--- src/rtl/decode_pkg.sv ---
// ----------------------------------------------------------------------------
// decode_pkg
// Constants and helpers that the decode unit and its issue arbiter share.
//   ADDR_W / INST_W / PID_W / TID_W / MAJ_ID_W : default field widths
//   clog2      : index width for a count of items (never less than 1 bit)
//   field_lsb  : LSB of one thread's field in a packed per-thread vector,
//                with thread 0 at the MSBs
// ----------------------------------------------------------------------------
package decode_pkg;

    localparam int ADDR_W   = 64;
    localparam int INST_W   = 32;
    localparam int PID_W    = 20;
    localparam int TID_W    = 16;
    localparam int MAJ_ID_W = 64;

    // Minimum of 1 so that a single-entry index still gets a real bit.
    function automatic int clog2(input int value);
        int r;
        r = 0;
        while ((1 << r) < value) begin
            r++;
        end
        return (r == 0) ? 1 : r;
    endfunction

    function automatic int field_lsb(input int thread, input int num_threads, input int width);
        return (num_threads - 1 - thread) * width;
    endfunction

endpackage

--- src/rtl/decode_thread_queue.sv ---
// ----------------------------------------------------------------------------
// decode_thread_queue
// Single-thread synchronous FIFO that holds fetched instructions for one thread.
// The head entry is presented combinationally.
// Ports:
//   clk_i, rst_i     : clock, synchronous active-high reset
//   push_i, push_data_i : write request and data (ignored while full)
//   pop_i            : read request (ignored while empty)
//   flush_i          : empty the queue; overrides push and pop
//   full_o, empty_o  : status from registered occupancy
//   head_o           : oldest entry
// ----------------------------------------------------------------------------
module decode_thread_queue
    import decode_pkg::*;
#(
    parameter int DATA_W = 8,
    parameter int DEPTH  = 4
) (
    input  logic              clk_i,
    input  logic              rst_i,
    input  logic              push_i,
    input  logic [DATA_W-1:0] push_data_i,
    input  logic              pop_i,
    input  logic              flush_i,
    output logic              full_o,
    output logic              empty_o,
    output logic [DATA_W-1:0] head_o
);

    localparam int PTR_W = clog2(DEPTH);

    logic [DATA_W-1:0] mem_q [DEPTH];
    logic [DATA_W-1:0] mem_d [DEPTH];
    logic [PTR_W-1:0]  wr_ptr_q, wr_ptr_d;
    logic [PTR_W-1:0]  rd_ptr_q, rd_ptr_d;
    logic [PTR_W:0]    count_q, count_d;
    logic              push_ok, pop_ok;

    assign full_o  = (count_q == (PTR_W+1)'(DEPTH));
    assign empty_o = (count_q == '0);
    assign head_o  = mem_q[rd_ptr_q];

    // Full comes from the registered count, so a pop in the same cycle does
    // not make room for a push into a full queue.
    assign push_ok = push_i && !full_o;
    assign pop_ok  = pop_i && !empty_o;

    always_comb begin
        mem_d    = mem_q;
        wr_ptr_d = wr_ptr_q;
        rd_ptr_d = rd_ptr_q;
        count_d  = count_q;
        if (flush_i) begin
            wr_ptr_d = '0;
            rd_ptr_d = '0;
            count_d  = '0;
        end else begin
            if (push_ok) begin
                mem_d[wr_ptr_q] = push_data_i;
                wr_ptr_d        = wr_ptr_q + 1'b1;
            end
            if (pop_ok) begin
                rd_ptr_d = rd_ptr_q + 1'b1;
            end
            case ({push_ok, pop_ok})
                2'b10:   count_d = count_q + 1'b1;
                2'b01:   count_d = count_q - 1'b1;
                default: count_d = count_q;
            endcase
        end
    end

    always_ff @(posedge clk_i) begin
        if (rst_i) begin
            wr_ptr_q <= '0;
            rd_ptr_q <= '0;
            count_q  <= '0;
        end else begin
            wr_ptr_q <= wr_ptr_d;
            rd_ptr_q <= rd_ptr_d;
            count_q  <= count_d;
        end
    end

    // Storage needs no reset; occupancy decides what is valid.
    always_ff @(posedge clk_i) begin
        mem_q <= mem_d;
    end

endmodule

--- src/rtl/decode_issue_arbiter.sv ---
// ----------------------------------------------------------------------------
// decode_issue_arbiter
// Shares one decode unit between numThreads fetch streams. Each thread has a
// small queue; a round-robin scheduler pops one head per cycle onto a
// registered interface that drives the decoder inputs, stamping it with a
// global major ID. Honours decoder stall and per-thread flush.
// Ports:
//   clock_i, reset_i          : clock, synchronous active-high reset
//   fetch*_i / fetchReady_o   : per-thread push interface (thread 0 at MSBs
//                               of packed vectors, bit t for 1-bit vectors)
//   flush_i                   : per-thread queue flush
//   stall_i                   : decoder cannot accept
//   enable_o, instruction*_o, is64Bit_o : registered issue to the decoder
//   grantThread_o             : thread of the current issue
// Optional build macro DECODE_ARB_PERF_EN adds issueCount_o and
// stallCycles_o (saturating 32-bit counters).
// ----------------------------------------------------------------------------
module decode_issue_arbiter
    import decode_pkg::*;
#(
    parameter int addressWidth            = ADDR_W,
    parameter int instructionWidth        = INST_W,
    parameter int PidSize                 = PID_W,
    parameter int TidSize                 = TID_W,
    parameter int instructionCounterWidth = MAJ_ID_W,
    parameter int numThreads              = 2,
    parameter int queueDepth              = 4,
    localparam int TW                     = clog2(numThreads)
) (
    input  logic                                   clock_i,
    input  logic                                   reset_i,
    input  logic [numThreads-1:0]                  fetchValid_i,
    output logic [numThreads-1:0]                  fetchReady_o,
    input  logic [numThreads*instructionWidth-1:0] fetchInst_i,
    input  logic [numThreads*addressWidth-1:0]     fetchAddr_i,
    input  logic [numThreads-1:0]                  fetchIs64Bit_i,
    input  logic [numThreads*PidSize-1:0]          fetchPid_i,
    input  logic [numThreads*TidSize-1:0]          fetchTid_i,
    input  logic [numThreads-1:0]                  flush_i,
    input  logic                                   stall_i,
    output logic                                   enable_o,
    output logic [instructionWidth-1:0]            instruction_o,
    output logic [addressWidth-1:0]                instructionAddress_o,
    output logic                                   is64Bit_o,
    output logic [PidSize-1:0]                     instructionPid_o,
    output logic [TidSize-1:0]                     instructionTid_o,
    output logic [instructionCounterWidth-1:0]     instructionMajId_o,
    output logic [TW-1:0]                          grantThread_o
`ifdef DECODE_ARB_PERF_EN
    ,
    output logic [31:0]                            issueCount_o,
    output logic [31:0]                            stallCycles_o
`endif
);

    typedef struct packed {
        logic [instructionWidth-1:0] inst;
        logic [addressWidth-1:0]     addr;
        logic                        is64;
        logic [PidSize-1:0]          pid;
        logic [TidSize-1:0]          tid;
    } entry_t;

    entry_t                  push_data [numThreads];
    entry_t                  head      [numThreads];
    logic [numThreads-1:0]   full, empty, push, pop, eligible;

    genvar t;
    generate
        for (t = 0; t < numThreads; t++) begin : g_queue
            assign push_data[t].inst = fetchInst_i[field_lsb(t, numThreads, instructionWidth) +: instructionWidth];
            assign push_data[t].addr = fetchAddr_i[field_lsb(t, numThreads, addressWidth) +: addressWidth];
            assign push_data[t].is64 = fetchIs64Bit_i[t];
            assign push_data[t].pid  = fetchPid_i[field_lsb(t, numThreads, PidSize) +: PidSize];
            assign push_data[t].tid  = fetchTid_i[field_lsb(t, numThreads, TidSize) +: TidSize];

            decode_thread_queue #(
                .DATA_W ($bits(entry_t)),
                .DEPTH  (queueDepth)
            ) u_queue (
                .clk_i       (clock_i),
                .rst_i       (reset_i),
                .push_i      (push[t]),
                .push_data_i (push_data[t]),
                .pop_i       (pop[t]),
                .flush_i     (flush_i[t]),
                .full_o      (full[t]),
                .empty_o     (empty[t]),
                .head_o      (head[t])
            );
        end
    endgenerate

    assign fetchReady_o = ~full & {numThreads{~reset_i}};
    assign push         = fetchValid_i & fetchReady_o;
    // A thread being flushed this cycle must not issue its soon-to-vanish head.
    assign eligible     = ~empty & ~flush_i;

    logic                               enable_q, enable_d;
    entry_t                             out_q, out_d;
    logic [instructionCounterWidth-1:0] maj_id_q, maj_id_d;
    logic [instructionCounterWidth-1:0] cnt_q, cnt_d;
    logic [TW-1:0]                      grant_q, grant_d;
    logic [TW-1:0]                      last_grant_q, last_grant_d;
    logic [TW-1:0]                      cand, win_idx;
    logic                               found;

    always_comb begin
        found   = 1'b0;
        win_idx = '0;
        cand    = '0;
        for (int k = 1; k <= numThreads; k++) begin
            cand = TW'((int'(last_grant_q) + k) % numThreads);
            if (!found && eligible[cand]) begin
                found   = 1'b1;
                win_idx = cand;
            end
        end
    end

    always_comb begin
        enable_d     = enable_q;
        out_d        = out_q;
        maj_id_d     = maj_id_q;
        cnt_d        = cnt_q;
        grant_d      = grant_q;
        last_grant_d = last_grant_q;
        pop          = '0;
        if (stall_i) begin
            // Held issue belongs to a thread being flushed: withdraw it.
            if (enable_q && flush_i[grant_q]) begin
                enable_d = 1'b0;
            end
        end else if (found) begin
            pop[win_idx] = 1'b1;
            enable_d     = 1'b1;
            out_d        = head[win_idx];
            maj_id_d     = cnt_q;
            cnt_d        = cnt_q + 1'b1;
            grant_d      = win_idx;
            last_grant_d = win_idx;
        end else begin
            enable_d = 1'b0;
        end
    end

    always_ff @(posedge clock_i) begin
        if (reset_i) begin
            enable_q     <= 1'b0;
            out_q        <= '0;
            maj_id_q     <= '0;
            cnt_q        <= '0;
            grant_q      <= '0;
            last_grant_q <= TW'(numThreads - 1);
        end else begin
            enable_q     <= enable_d;
            out_q        <= out_d;
            maj_id_q     <= maj_id_d;
            cnt_q        <= cnt_d;
            grant_q      <= grant_d;
            last_grant_q <= last_grant_d;
        end
    end

    assign enable_o             = enable_q;
    assign instruction_o        = out_q.inst;
    assign instructionAddress_o = out_q.addr;
    assign is64Bit_o            = out_q.is64;
    assign instructionPid_o     = out_q.pid;
    assign instructionTid_o     = out_q.tid;
    assign instructionMajId_o   = maj_id_q;
    assign grantThread_o        = grant_q;

`ifdef DECODE_ARB_PERF_EN
    logic [31:0] issue_count_q, issue_count_d;
    logic [31:0] stall_cycles_q, stall_cycles_d;

    always_comb begin
        issue_count_d  = issue_count_q;
        stall_cycles_d = stall_cycles_q;
        if (!stall_i && found && (issue_count_q != '1)) begin
            issue_count_d = issue_count_q + 1'b1;
        end
        if (stall_i && enable_q && (stall_cycles_q != '1)) begin
            stall_cycles_d = stall_cycles_q + 1'b1;
        end
    end

    always_ff @(posedge clock_i) begin
        if (reset_i) begin
            issue_count_q  <= '0;
            stall_cycles_q <= '0;
        end else begin
            issue_count_q  <= issue_count_d;
            stall_cycles_q <= stall_cycles_d;
        end
    end

    assign issueCount_o  = issue_count_q;
    assign stallCycles_o = stall_cycles_q;
`endif

endmodule

--- config.mk ---
export PLATFORM = asap7
export DESIGN_NAME = decode_issue_arbiter
export DESIGN_NICKNAME = d
export VERILOG_FILES = /design/src/rtl/decode_pkg.sv /design/src/rtl/decode_thread_queue.sv /design/src/rtl/decode_issue_arbiter.sv
export SDC_FILE = /design/constraint.sdc
export NUM_CORES = 1
export LEC_CHECK = 0
export BUFFER_PORTS_ARGS = -buffer_cell BUFx2_ASAP7_75t_R
export CORE_UTILIZATION = 34
export CORNER = BC
export DETAILED_ROUTE_END_ITERATION = 12
export PLACE_DENSITY_LB_ADDON = 0.08
export REMOVE_ABC_BUFFERS = 1
export SLEW_MARGIN = 30
export SYNTH_ARGS = -nofsm -noshare
export SYNTH_HDL_FRONTEND = slang
export SYNTH_HIERARCHICAL = 1
export SYNTH_MINIMUM_KEEP_SIZE = 0
export SYNTH_SLANG_ARGS = --single-unit
--- constraint.sdc ---
# times in ps, capacitances in fF
create_clock -name clock_i -period 345 [get_ports clock_i]
set_input_delay 69 -clock clock_i [delete_from_list [all_inputs] [get_ports clock_i]]
set_output_delay 69 -clock clock_i [all_outputs]
set_load 2 [all_outputs]
# After elaboration in Yosys (flattened, before gate mapping)
# Index checks and enable logic that the tools add are counted.
# classes
n_addsub,11
n_lt_le_gt_ge,12
eq_ne,7
n_mux,34
n_bitwise,15
n_reduce_logical,23
# op_table
operator,count
two-way mux 133 bit,9
bitwise mux 532 bit,2
binary-select mux 133 bit (select 2 bit),2
demux 133 bit (select 2 bit),2
adder 64 x 1 -> 64 bit (second input constant),1
two-way mux 1 bit,14
>= comparator 3 bit (second input constant),4
inverter 2 -> 3 bit,4
one-hot mux 3 bit (2 select lines),2
logical AND 1 bit,9
adder 2 x 1 -> 2 bit (second input constant),4
< comparator 1 x 2 -> 1 bit (second input constant),4
adder 3 x 1 -> 3 bit (second input constant),2
AND 2 bit,3
== test 3 bit (second input constant),2
zero test 3 bit,2
< comparator 3 x 1 -> 1 bit (second input constant),2
inverter 2 bit,3
AND reduction 2 bit,3
subtractor 3 x 1 -> 3 bit (second input constant),2
zero test 1 bit,5
== test 2 x 1 -> 1 bit (second input constant),2
== test 2 bit (second input constant),2
two-way mux 2 bit,2
9 further kinds,15
# word_totals
regBits,1342
out_inout_bits,201
elab_cells,126

# Longest topological paths before layout
# Gate-level depths: netlist of the first run.
# logic_depth
ltp_word,18
ltp_mapped,12
ltp_nobuf,8

# Modules after synthesis
# Netlist of the first run, hierarchy kept.
# modules_own_cells
module,n_inst,cells_each,area_each_um2,seq_area_each_um2
decode_thread_queue,2,2969,366.220,157.172
decode_issue_arbiter,1,1239,169.434,76.982

# Least setup slack after synthesis of the first run
# Ideal clock, no wire load.
# synth_path
path_type,reg2reg
startpoint,reg g_queue[0].u_queue.count_q[2]
endpoint,reg g_queue[1].u_queue.rd_ptr_q[1]
t_arrival_ps,290.2
required_time_ps,330.0
slack_ps,39.8
stages_incl_launch_ff,13
synth_period_minus_slack_ps,305.2
cell_sequence,DFFHQNx1 > BUFx2 > AND3x1 > BUFx2 > NOR3x1 > OR3x1 > NOR2x1 > BUFx2 > BUFx2 > INVx1 > OR3x1 > XNOR2x2 > AND2x2
# synth_via
elab_chain_cells,16
# synth_rtl
element,line_no,rtl
start: declaration,decode_thread_queue.sv:36,"logic [PTR_W:0] count_q, count_d;"
start signal: assignment,decode_thread_queue.sv:81,count_q <= count_d;
zero test 3 bit *,decode_thread_queue.sv:40,assign empty_o = (count_q == '0);
net empty[0],decode_issue_arbiter.sv:66,"logic [numThreads-1:0] full, empty, push, pop, eligible;"
inverter 2 bit *,decode_issue_arbiter.sv:97,assign eligible = ~empty & ~flush_i;
AND 2 bit *,decode_issue_arbiter.sv:97,
two-way mux 1 bit (not written as such) (2 in a row),decode_issue_arbiter.sv:114,if (!found && eligible[cand]) begin
two-way mux 1 bit,decode_issue_arbiter.sv:114,
zero test 1 bit,decode_issue_arbiter.sv:114,
logical AND 1 bit,decode_issue_arbiter.sv:114,
two-way mux 1 bit,decode_issue_arbiter.sv:114,
< comparator 1 x 2 -> 1 bit (not written as such) / >= comparator 1 bit (equally long branches),decode_issue_arbiter.sv:135,pop[win_idx] = 1'b1;
logical AND 1 bit (not written as such),decode_issue_arbiter.sv:135,
two-way mux 1 bit (not written as such),decode_issue_arbiter.sv:135,
demux 1 bit (select 1 bit),decode_issue_arbiter.sv:135,
two-way mux 2 bit *,decode_issue_arbiter.sv:134,end else if (found) begin
two-way mux 2 bit *,decode_issue_arbiter.sv:129,if (stall_i) begin
net pop[1],decode_issue_arbiter.sv:66,
logical AND 1 bit *,decode_thread_queue.sv:46,assign pop_ok = pop_i && !empty_o;
end signal: assignment,decode_thread_queue.sv:80,rd_ptr_q <= rd_ptr_d;
end: declaration,decode_thread_queue.sv:35,"logic [PTR_W-1:0] rd_ptr_q, rd_ptr_d;"
# Mark *: on every way through the listed nets, which the timed path passes. The rest lies on a longest branch. The select of a mux whose other input is x is not followed.
# A chain may end at the register's enable or synchronous reset.

# Worst setup path after layout of the first run
# layout_path
startpoint,reg g_queue[0].u_queue.count_q[1]
endpoint,"reg out_q, in the netlist instruction_o[9]"
# layout_via
elab_chain_cells,13
# layout_rtl
element,line_no,rtl
zero test 3 bit *,decode_thread_queue.sv:40,
net empty[0],decode_issue_arbiter.sv:66,
inverter 2 bit *,decode_issue_arbiter.sv:97,
AND 2 bit *,decode_issue_arbiter.sv:97,
two-way mux 1 bit (not written as such) (2 in a row),decode_issue_arbiter.sv:114,
two-way mux 1 bit,decode_issue_arbiter.sv:114,
zero test 1 bit,decode_issue_arbiter.sv:114,
logical AND 1 bit,decode_issue_arbiter.sv:114,
two-way mux 1 bit,decode_issue_arbiter.sv:114,
inverter 1 -> 2 bit (not written as such),decode_issue_arbiter.sv:137,out_d = head[win_idx];
two-way mux 133 bit (not written as such) (3 in a row),decode_issue_arbiter.sv:137,
end signal: assignment,decode_issue_arbiter.sv:157,out_q <= out_d;
end: declaration,decode_issue_arbiter.sv:100,"entry_t out_q, out_d;"
# Marks and branches as above.

==> summary by stage, run 1 <==
Status
The run finished with clean final reports.

Critical path
The critical path class is flop to flop. Traced cell by cell, the critical path runs through AND3x1, OA22x2, NOR2x2, AND2x4, BUFx6f, AO222x2, AND2x2. STA classifies the critical path endpoint as a flop. The slowest stage of the critical path is the DFFHQNx1 cell. The reg-to-reg startpoint is g_queue[0].u_queue/count_q[1]. The number of cells on the worst reg-to-reg path is 7. Data on the critical path arrives at its endpoint at 374 ps.

Of all nets on the critical path, the largest fanout is 31. The required time at the endpoint of the critical path is 417 ps. The worst reg-to-reg setup slack is 43 ps. For this run, the slowest stage of the critical path takes 42 ps. The critical path launch point type is a flop. The worst reg2reg path endpoint is instruction_o[9].

Layout
The total number of nets in the final design is 8,147. The share of final-layout standard cells stronger than drive strength 1 is 33.4%. The final design utilization is 38.1%.

The area growth from synthesis to layout is 11.5%. The number of standard cells in the final layout excluding fillers is 8,502. The number of antenna diodes in the final layout is 0. The final cell area excluding filler cells is 0.00101 sq mm.

CTS
The clock sink count is 1,342. The clock latency on the worst-skew pair is 85 ps. The maximum buffer depth of the clock tree is 3.

TritonCTS built the clock tree. The number of hold-repair buffers added at the cts stage is 459. Clock-pin slew was measured on the worst setup and hold paths at 18 ps. The library cell used as clock root buffer is BUFx16f. The H-tree generated during clock tree synthesis spans 3 levels.

In this run, post-CTS repair resized a total of 0 instances. The setup fix buffers added after clock tree synthesis is 0. TritonCTS created 77 clock buffers.

Logic synthesis
Summed over all instances, the cell type with the most area after synthesis is DFFHQNx1. Synthesis handed over a netlist of 7,177 instances. The post-synthesis compound-gate area fraction is 27.9%. The dominant combinational cell family by area after synthesis is compound AO/OA/AOI/OAI gates. The sequential fraction of the synthesis area is 43.4%.

The simple logic cell fraction of the synthesized area is 17.5%. Synthesis inferred 1,342 register bits. The number of synthesis warnings is 34. The top-area cell type share of the netlist area is 43.4%. The synthesized netlist devotes 0% of its cell area to adder and majority cells. In this run the mean area of a mapped cell was 0.126 sq um.

By area the synthesized netlist is led by DFFHQNx1, AO21x1, NOR2x1. Synthesis instantiated 36 different standard cells from the library. The xor and xnor fraction of the mapped netlist area is 0.196%. The combined area of all synthesized cells is 902 sq um.

Placed design
The cell area after placement is 931 sq um. The post-detailed-placement half-perimeter wirelength is 17,600 microns. The pre-CTS worst setup slack is 44.8 ps.

The congestion estimate from routability-driven global placement came to 0.571. In this run the tool buffered the top-level ports with 473 buffer cells. Counting tap cells, the placed design contains a total of 7,908 instances.

Min path
The sink of the worst hold path is g_queue[1].u_queue/mem_q[73]. The class of the most critical hold timing path is input port to flop. The source of the worst hold timing path is fetchAddr_i[36].

The worst hold path passes through 3 cells.

Global route
The via count of the first global-routing pass was 57,700. Global routing finished with a remaining overflow of 0. The first global-routing pass estimated 37,500 microns of wire. In the global route stage, overall resource usage came out at 10.7%. The pin count of the biggest net entering global routing is 73.

Floorplanning
Once the floorplan was initialized, standard cells occupied 34.2% of the core. The height of the chip is 53.5 microns. The floorplan step defined a core boundary enclosing 0.00264 sq mm. After floorplanning, the core was divided into 190 placement rows. The width of the die is 53.5 microns. The die covers 0.00286 sq mm.

474 I/O pins were placed.

Power and ir drop
Dividing total power by cell area gives a power density of 15,100 mW/mm^2. The worst-case IR drop observed on VDD is 7.56 mV. The analysis attributes to cell leakage a power of 0.651 uW.

Routing
Detailed routing placed a total of 12,400 microns of wire on M3. The detailed-route via count is 65,900. The initial detailed-routing violation count is 1,350.

The count of nets left with antenna violations once routing finished came out at 0. The via count normalized by instance count is 7.75. The average detailed-routed wire length per instance is 3.11 microns. The pre-antenna-repair detailed-routing pass consisted of 4 iterations. In the final routing, the length of wire on M2 measures 11,400 microns.

The routed design uses 1810 microns of M4 wire. Summed over all layers, the routed wires come to 26,500 microns. The DRC violation count after routing is 0.

Timing
Setup repair after global routing left no endpoint under its margin. The number of setup violations in the final report is 0. The slew at the pin closest to its max-slew limit is 215 ps. In this run the tightest slew margin relative to its limit is 32.9%. Setup slack on the critical path of the routed design comes to 43.5 ps.

Clock skew on the completed layout was measured at 12.3 ps. The routed design could run at a clock period as short as 302 ps. The final max-slew violation count came to 0. Summed over all failing endpoints, the final setup total negative slack is 0 ps. The hold violation count in the final report is 0. The part of the cycle the worst path needs is 87.4%. Static timing analysis puts the maximum clock frequency at 3320 MHz.

Run
The max-capacitance violation count is 0.
Yosys cell counts:
library cell / n
AOI221x1: 2
INVx1: 1023
AND2x2: 147
AOI211x1: 10
INVx2: 4
OR4x2: 1
XNOR2x2: 7
XOR2x2: 4
AND3x1: 303
AO222x2: 133
NAND2x2: 4
AO21x1: 1023
NAND2x1: 331
BUFx12f: 18
OR5x1: 16
OAI21x1: 25
OA22x2: 1
OR4x1: 43
AOI21x1: 273
OR2x2: 28
NOR2x1: 553
OR3x1: 334
NOR2x2: 2
BUFx5: 6
BUFx6f: 60
BUFx2: 415
OA211x2: 348
BUFx4f: 20
OA21x2: 282
NOR3x1: 10
BUFx3: 88
DFFHQNx1: 1342
AOI22x1: 2
AND2x4: 2
AO21x2: 314
AND4x1: 3
placed cells by master (no fill, tap or decap), drive strengths merged:
master,count
AND2,149
AND3,303
AND4,3
AO21,1337
AO222,133
AOI21,273
AOI211,10
AOI22,2
AOI221,2
BUF,1341
CKINVDC,1
DFFHQN,1342
INV,1045
NAND2,335
NOR2,555
NOR3,10
OA21,282
OA211,348
OA22,1
OAI21,25
OR2,28
OR3,334
OR4,44
OR5,16
XNOR2,7
XOR2,4
metal layers:
metal,global-route usage (%),vias up
M7,0,-
M6,0,0
M5,2.09,8
M4,2.34,464
M3,21.5,2913
M2,26.4,37200
M1,-,25300
critical path: cells and delay by family, from the launching register on:
family	cells	cell delay, ps
AOI/OAI and AO/OA	2	72
DFF	1	42
buffers and inverters	1	32
and+or+nand+nor	4	101
cells by family after synthesis:
| kind of cell | Yosys count |
|---|---|
| AO/OA/AOI/OAI | 2413 |
| XOR/XNOR | 11 |
| buffers and inverters | 1634 |
| flip-flops | 1342 |
| AND/OR/NAND/NOR | 1777 |
through the flow:
step           total power [uW]  hold slack, ps
3_3_place_gp               9530            43.1
2_1_floorplan              9170            40.6
6_report                  15200            15.5
4_1_cts                   15300         0.00546
3_5_place_dp               9550            43.6
5_1_grt                   15500            7.72
how the worst max path moves through the flow:
| stage | start | endpoint | slack [ps] |
|---|---|---|---|
| after detailed placement | reset_i | g_queue[0].u_queue/mem_q[355] | 45 |
| after global placement | reset_i | g_queue[0].u_queue/mem_q[370] | 45 |
| after CTS | g_queue[0].u_queue/count_q[1] | g_queue[0].u_queue/mem_q[372] | 57 |
| after floorplan | g_queue[0].u_queue/rd_ptr_q[0] | instructionAddress_o[58] | -1106 |
| after global routing | g_queue[0].u_queue/count_q[1] | instruction_o[9] | 37 |
| final | g_queue[0].u_queue/count_q[1] | instruction_o[9] | 43 |
state kept, by name (all words and copies together), names as in the netlist:
name / count
is64Bit_o: 1
g_queue.u_queue/mem_q: 1064
g_queue.u_queue/wr_ptr_q: 4
instructionPid_o: 20
cnt_q: 64
g_queue.u_queue/count_q: 6
last_grant_q: 1
instructionAddress_o: 64
enable_o: 1
instructionTid_o: 16
g_queue.u_queue/rd_ptr_q: 4
grantThread_o: 1
instruction_o: 32
instructionMajId_o: 64
where the power goes:
| part | internal (uW) | switching, uW |
|---|---|---|
| registers | 6900 | 409 |
| clock network | 3400 | 2290 |
| logic | 1200 | 964 |
| total | 11500 | 3660 |
cell type report:
class	instances	area (sq um)
fillers	13200	1630
multi-input cells	4201	412
flip-flops and latches	1342	391
repair buffers	1225	99.4
inverters	1027	45.0
clock buffers	116	39.2
well taps	572	16.7
clock inverters	19	2.29
Note: power is estimated with default switching activity, not from simulation.
==> run 2, diff against run 1 <==
--- a/config.mk
+++ b/config.mk
@@ -10,6 +10,7 @@
 export CORNER = BC
 export DETAILED_ROUTE_END_ITERATION = 12
 export PLACE_DENSITY_LB_ADDON = 0.08
+export RECOVER_POWER = 100
 export REMOVE_ABC_BUFFERS = 1
 export SLEW_MARGIN = 30
 export SYNTH_ARGS = -nofsm -noshare
==> run 2 against run 1 <==
Effect of this change: count of clock-buffer cells in the layout is the same; core utilization shrank 0.13 points; fmax shrank 3.8%.
==> summary by stage, run 2 (synthesis results as in run 1) <==
Status
Status: finished, final reports clean (unchanged).

Critical path
The kind of end point of the critical path is a flop (unchanged). The critical path launch point type is a flop (unchanged). The largest fanout on the critical path was 33 (was 31).

The data arrival time of the critical path is 383 ps (was 374 ps). The critical path class is flop to flop (unchanged). The worst reg-to-reg setup slack came to 32 ps (was 43 ps). The highest cell delay on the worst timing path was 50 ps (was 42 ps). Worst-path cell chain: BUFx2, NAND2x1, NOR2x1, NOR2x1, AND2x2, OA21x2, AND2x4, BUFx2, AO21x2 (was AND3x1, OA22x2, NOR2x2, AND2x4, BUFx6f, AO222x2, AND2x2). The count of buffer and inverter cells on the critical path is 2 (was 1). The cell with the largest stage delay on the worst path is BUFx2 (was DFFHQNx1). The required time at the endpoint of the critical path came to 415 ps (was 417 ps). The critical path's top delay family is simple AND/OR/NAND/NOR gates (unchanged).

Timing
The hold violation count in the final report is 0 (unchanged). The final max-slew violation count came to 0 (unchanged). The slew at the pin closest to its max-slew limit is 215 ps (about the same). The part of the cycle the worst path needs is 90.8% (was 87.4%). Setup repair after global routing missed its margin: no (unchanged). The number of setup violations in the final report is 0 (unchanged). The peak clock frequency supported by timing came to 3190 MHz (was 3320 MHz). The relative slew slack is 32.9% (about the same). The setup skew after layout is 12.3 ps (about the same).

The summed negative setup slack over all endpoints is 0 ps (unchanged). The time the worst path needs with I/O delays and setup is 313 ps (was 302 ps).

Layout
The final design utilization came to 38.0% (was 38.1%). The storage element area is 391 sq um (unchanged). The largest register by flop count is g_queue.u_queue/mem_q (unchanged). The share of final-layout standard cells stronger than drive strength 1 is 33.3% (was 33.4%).

The leading cell type in the layout, fill and taps excluded is DFFHQNx1 (unchanged). The number of antenna repair diodes came to 0 (unchanged). The total number of nets in the final design came to 8,147 (unchanged).

The number of fillers in the final layout is 13,200 (about the same). The total area of multi-input combinational cells is 411 sq um (was 412 sq um). Most used cells in the layout excluding fill and tap cells: DFFHQNx1, BUFx2, AO21x1 (was DFFHQNx1, AO21x1, INVx1). The number of standard cells in the final layout excluding fillers is 8,502 (unchanged).

The post-synthesis to final-layout area growth is 11.2% (was 11.5%). The flip-flop count of the largest register after layout is 1,064 (unchanged).

Floorplanning
The core outline area was 0.00264 sq mm (unchanged). The height of the chip is 53.5 microns (unchanged). The initial core utilization is 34.2% (unchanged). The floorplan die area is 0.00286 sq mm (unchanged).

The number of I/O pins is 474 (unchanged). The width of the die is 53.5 microns (unchanged). The number of cell rows was 190 (unchanged).

Global route
The pin count of the biggest net entering global routing came to 73 (unchanged). The overall overflow remaining after global route came to 0 (unchanged). The via count of the first global-routing pass is 57,700 (unchanged). The aggregate global-route resource usage is 10.7% (unchanged). The first-pass GRT wire length is 37,500 microns (unchanged).

Power and ir drop
The power density normalized to cell area came to 15,100 mW/mm^2 (about the same). The peak supply drop is 7.57 mV (was 7.56 mV). The static leakage is 0.645 uW (was 0.651 uW).

CTS
The total clock buffers created by CTS is 77 (unchanged). The clock tree from TritonCTS is done (unchanged). The clock latency on the worst-skew pair is 85 ps (about the same).

The clock sink count is 1,342 (unchanged). The library cell used as clock root buffer is BUFx16f (unchanged). The number of H-tree branching levels came to 3 (unchanged). The number of gates resized after CTS is 0 (unchanged). The register clock-pin slew on the reported worst setup and hold paths came to 14 ps (was 18 ps). The maximum buffer depth of the clock tree came to 3 (unchanged).

Min path
The class of the most critical hold timing path is input port to flop (unchanged).

Placed design
The final RePlAce weighted congestion was 0.571 (unchanged). The port buffer count is 473 (unchanged). The post-detailed-placement half-perimeter wirelength was 17,600 microns (unchanged). The number of instances in the placed design came to 7,908 (unchanged).

Run
The max-capacitance violation count is 0 (unchanged).

Routing
The via count normalized by instance count was 7.77 (was 7.75). The length of the first detailed-routing pass in iterations was 5 (was 4). The average detailed-routed wire length per instance was 3.11 microns (about the same).

The initial detailed-routing violation count is 1,308 (was 1,350). The DRC violation count after routing was 0 (unchanged). The remaining number of nets flagged by the antenna check after routing was 0 (unchanged). The detailed-route via count is 66,100 (was 65,900). The total detailed-routing wirelength came to 26,500 microns (about the same).
[run 2: cell count changes in the layout (fill, tap and decap cells not counted), moves of 3 or more]
cell | previous run | this run
NAND2x1 | 331 | 334
BUFx3 | 204 | 128
NOR2x2 | 4 | 1
NOR2x1 | 551 | 554
NAND2x2 | 4 | 1
BUFx2 | 944 | 1045
BUFx6f | 86 | 61
[run 2: worst paths after layout]
kind                                                 endpoint  cells after the start                           from
worst max register to register  g_queue[0].u_queue/mem_q[370]                      9  g_queue[0].u_queue/count_q[1]
worst min register to register                      cnt_q[55]                      1                      cnt_q[55]
worst max-delay path            g_queue[0].u_queue/mem_q[370]                      9  g_queue[0].u_queue/count_q[1]
worst min-delay path            g_queue[1].u_queue/mem_q[321]                      3                fetchAddr_i[18]
[run 2: area by class of cell]
| type | instances | area share, % |
|---|---|---|
| Multi-Input combinational cell | 4201 | 41.0 |
| Sequential cell | 1342 | 39.0 |
| Timing Repair Buffer | 1225 | 9.62 |
| Inverter | 1027 | 4.49 |
| Clock buffer | 116 | 3.91 |
| Tap cell | 572 | 1.66 |
| Clock inverter | 19 | 0.228 |
[run 2: worst reg2reg max path: stages, from the launching register on]
cell	delay, ps
DFFHQNx1	39
BUFx2	22
NAND2x1	21
NOR2x1	12
NOR2x1	11
AND2x2	23
OA21x2	31
AND2x4	42
BUFx2	62
AO21x2	38
[run 2: layer usage]
layer	global-route usage, %	routed length [microns]	vias up
M1	-	-	25300
M2	26.4	11400	37300
M3	21.5	12400	2933
M4	2.34	1790	474
M5	2.09	807	10
M6	0	0	0
M7	0	0	-
[run 2: power by group]
| part | switching [uW] | leakage (uW) | total, uW | internal, uW |
|---|---|---|---|---|
| Sequential | 409 | 0.202 | 7310 | 6900 |
| Combinational | 962 | 0.401 | 2160 | 1200 |
| Clock | 2290 | 0.0416 | 5690 | 3400 |
| Total | 3660 | 0.645 | 15200 | 11500 |
[run 2: timing repair]
item,4_1_cts,5_1_grt
setup buffers,0,0
endpoints found under the hold margin,933,0
hold buffers,459,0
[run 2: per-stage QoR]
step                      setup WS, ps  power, uW  area, sq um  hold WS, ps
final                             31.6      15200         1000         17.2
after detailed placement          44.8       9550          931         43.6
after global placement            44.8       9530          930         43.1
after CTS                         56.9      15300         1010      0.00546
after floorplan                  -1106       9170          847         40.6
after global routing              20.3      15500         1000         7.72
==> run 3, diff against run 2 <==
==> constraint.sdc (replaced) <==
# times in ps, capacitances in fF
create_clock -name clock_i -period 350 [get_ports clock_i]
set_input_delay 70 -clock clock_i [delete_from_list [all_inputs] [get_ports clock_i]]
set_output_delay 70 -clock clock_i [all_outputs]
set_load 2 [all_outputs]
==> run 3 against run 2 <==
Effect of this change: first-iteration DRC count shrank 9.4%; global-route usage shrank 0.065 points; sequential share of layout area grew 0.085 points; hold slack gained 1.9 ps; sequential power shrank 2%; worst setup slack lost 28 ps; core utilization shrank 0.082 points; critical path type unchanged; critical endpoint is now g_queue[0].u_queue/mem_q[511]; largest power group unchanged.
==> summary by stage, run 3 (synthesis results as in run 1) <==
Status
Status: finished, final reports clean (unchanged).

CTS
The number of H-tree branching levels came to 3 (unchanged). The clock sink count is 1,342 (unchanged). The maximum buffer depth of the clock tree is 3 (unchanged). The library cell used as clock root buffer is BUFx16f (unchanged). The clock latency on the worst-skew pair is 83 ps (was 85 ps). The clock tree from TritonCTS is done (unchanged).

The register clock-pin slew on the reported worst setup and hold paths came to 14 ps (about the same). The setup fix buffers added after clock tree synthesis was 0 (unchanged). The total clock buffers created by CTS was 76 (was 77).

Layout
The share of final-layout standard cells stronger than drive strength 1 is 32.8% (was 33.3%). Most used cells in the layout excluding fill and tap cells: DFFHQNx1, INVx1, AO21x1 (was DFFHQNx1, BUFx2, AO21x1). The number of antenna repair diodes was 0 (unchanged). The leading cell type in the layout, fill and taps excluded is DFFHQNx1 (unchanged). The largest register by flop count is g_queue.u_queue/mem_q (unchanged). The number of fillers in the final layout came to 13,100 (was 13,200). The flip-flop count of the largest register after layout is 1,064 (unchanged). The storage element area is 391 sq um (unchanged). The number of standard cells in the final layout excluding fillers is 8,444 (was 8,502). The total area of multi-input combinational cells was 411 sq um (about the same).

The total number of nets in the final design was 8,087 (was 8,147). The post-synthesis to final-layout area growth is 10.9% (was 11.2%).

Timing
The slew at the pin closest to its max-slew limit is 260 ps (was 215 ps). The peak clock frequency supported by timing came to 2890 MHz (was 3190 MHz). Setup repair after global routing missed its margin: no (unchanged).

The final max-slew violation count is 0 (unchanged). The setup skew after layout was 10.3 ps (was 12.3 ps). The hold violation count in the final report is 0 (unchanged). The part of the cycle the worst path needs is 99.0% (was 90.8%). The number of setup violations in the final report is 0 (unchanged). The time the worst path needs with I/O delays and setup was 347 ps (was 313 ps). The relative slew slack came to 18.7% (was 32.9%). The summed negative setup slack over all endpoints is 0 ps (unchanged).

Routing
The via count normalized by instance count is 7.80 (was 7.77). The detailed-route via count is 65,900 (was 66,100). The sum of M3 wire segment lengths after detailed routing was 12,200 microns (was 12,400 microns). The remaining number of nets flagged by the antenna check after routing is 0 (unchanged). The length of the first detailed-routing pass in iterations is 4 (was 5). The average detailed-routed wire length per instance was 3.13 microns (was 3.11 microns).

The DRC violation count after routing is 0 (unchanged). The initial detailed-routing violation count is 1,185 (was 1,308). The detailed-routed wire length on M4 is 1900 microns (was 1790 microns). The wire length the detailed router placed on M2 is 11,600 microns (was 11,400 microns). The total detailed-routing wirelength is 26,400 microns (was 26,500 microns).

Floorplanning
The number of I/O pins came to 474 (unchanged). The number of cell rows is 190 (unchanged). The width of the die is 53.5 microns (unchanged). The core outline area is 0.00264 sq mm (unchanged).

The height of the chip is 53.5 microns (unchanged). The initial core utilization is 34.2% (unchanged). The floorplan die area is 0.00286 sq mm (unchanged).

Placed design
The post-detailed-placement half-perimeter wirelength is 17,500 microns (was 17,600 microns). The final RePlAce weighted congestion is 0.573 (was 0.571). The number of instances in the placed design is 7,894 (was 7,908). The port buffer count was 473 (unchanged).

Power and ir drop
The static leakage is 0.644 uW (was 0.645 uW). The peak supply drop is 5.66 mV (was 7.57 mV). The power density normalized to cell area came to 15,100 mW/mm^2 (about the same).

Critical path
The required time at the endpoint of the critical path was 419 ps (was 415 ps). The largest fanout on the critical path is 69 (was 33). The critical path class is flop to flop (unchanged). The data arrival time of the critical path is 415 ps (was 383 ps). The kind of end point of the critical path is a flop (unchanged). The critical path launch point type is a flop (unchanged).

Global route
The via count of the first global-routing pass came to 57,300 (was 57,700). The first-pass GRT wire length is 37,200 microns (was 37,500 microns). The overall overflow remaining after global route was 0 (unchanged).

The aggregate global-route resource usage is 10.7% (about the same). The pin count of the biggest net entering global routing is 109 (was 73).

Min path
The class of the most critical hold timing path is input port to flop (unchanged).

Run
The max-capacitance violation count is 0 (unchanged).
## run 3: cell types whose count changed in the layout (fill, tap and decap cells not counted), moves of 2 or more
cell	change
INVx5	-4
BUFx3	-10
BUFx6f	-17
INVx3	+2
BUFx12	+4
INVx8	-5
BUFx2	-42
BUFx24	+7
BUFx16f	+3
## run 3: worst paths after layout
path,depth (start not counted),startpoint,to,slack [ps]
setup reg to reg,6,g_queue[0].u_queue/wr_ptr_q[1],g_queue[0].u_queue/mem_q[511],3
setup / recovery,6,g_queue[0].u_queue/wr_ptr_q[1],g_queue[0].u_queue/mem_q[511],3
hold reg to reg,1,cnt_q[55],cnt_q[55],44
hold / removal,3,fetchAddr_i[83],g_queue[0].u_queue/mem_q[56],19
## run 3: per-stage QoR
step	hold WS, ps	power [uW]	area, sq um	util [%]	setup WS, ps
2_1_floorplan	40.6	9040	847	-	-1101
3_3_place_gp	43.2	9400	929	35.2	38.7
3_5_place_dp	43.5	9410	930	35.2	30.6
4_1_cts	0.00368	15200	1000	38.0	42.4
5_1_grt	9.57	15500	1000	37.9	5.43
6_report	19.1	15100	1000	37.9	3.46
## run 3: repair_timing
item | CTS | global route
endpoints found under the setup margin | 0 | 53
hold buffers | 407 | 0
endpoints found under the hold margin | 852 | 0
gates resized for setup | 0 | 1
## run 3: per-layer routing
| layer | track usage (%) | part of all wire (%) |
|---|---|---|
| M2 | 26.7 | 44 |
| M3 | 20.9 | 46 |
| M4 | 2.35 | 7.2 |
| M5 | 2.11 | 2.8 |
| M6 | 0 | 0 |
| M7 | 0 | 0 |
## run 3: power by group
group	switching, uW	internal (uW)	total, uW	leakage, uW
Combinational	946	1170	2120	0.397
Clock	2230	3590	5820	0.0439
Sequential	403	6800	7200	0.202
## run 3: cell type report
| class | instances | area share, % |
|---|---|---|
| multi-input cells | 4201 | 41.1 |
| flip-flops and latches | 1342 | 39.1 |
| repair buffers | 1166 | 9.24 |
| inverters | 1027 | 4.50 |
| clock buffers | 123 | 4.22 |
| well taps | 572 | 1.67 |
| clock inverters | 13 | 0.137 |
## run 3: critical path, stage by stage, from the launching register on
cell	delay [ps]
DFFHQNx1	58
AND3x1	61
BUFx24	34
BUFx16f	15
BUFx5	30
AND3x1	30
AO21x1	13
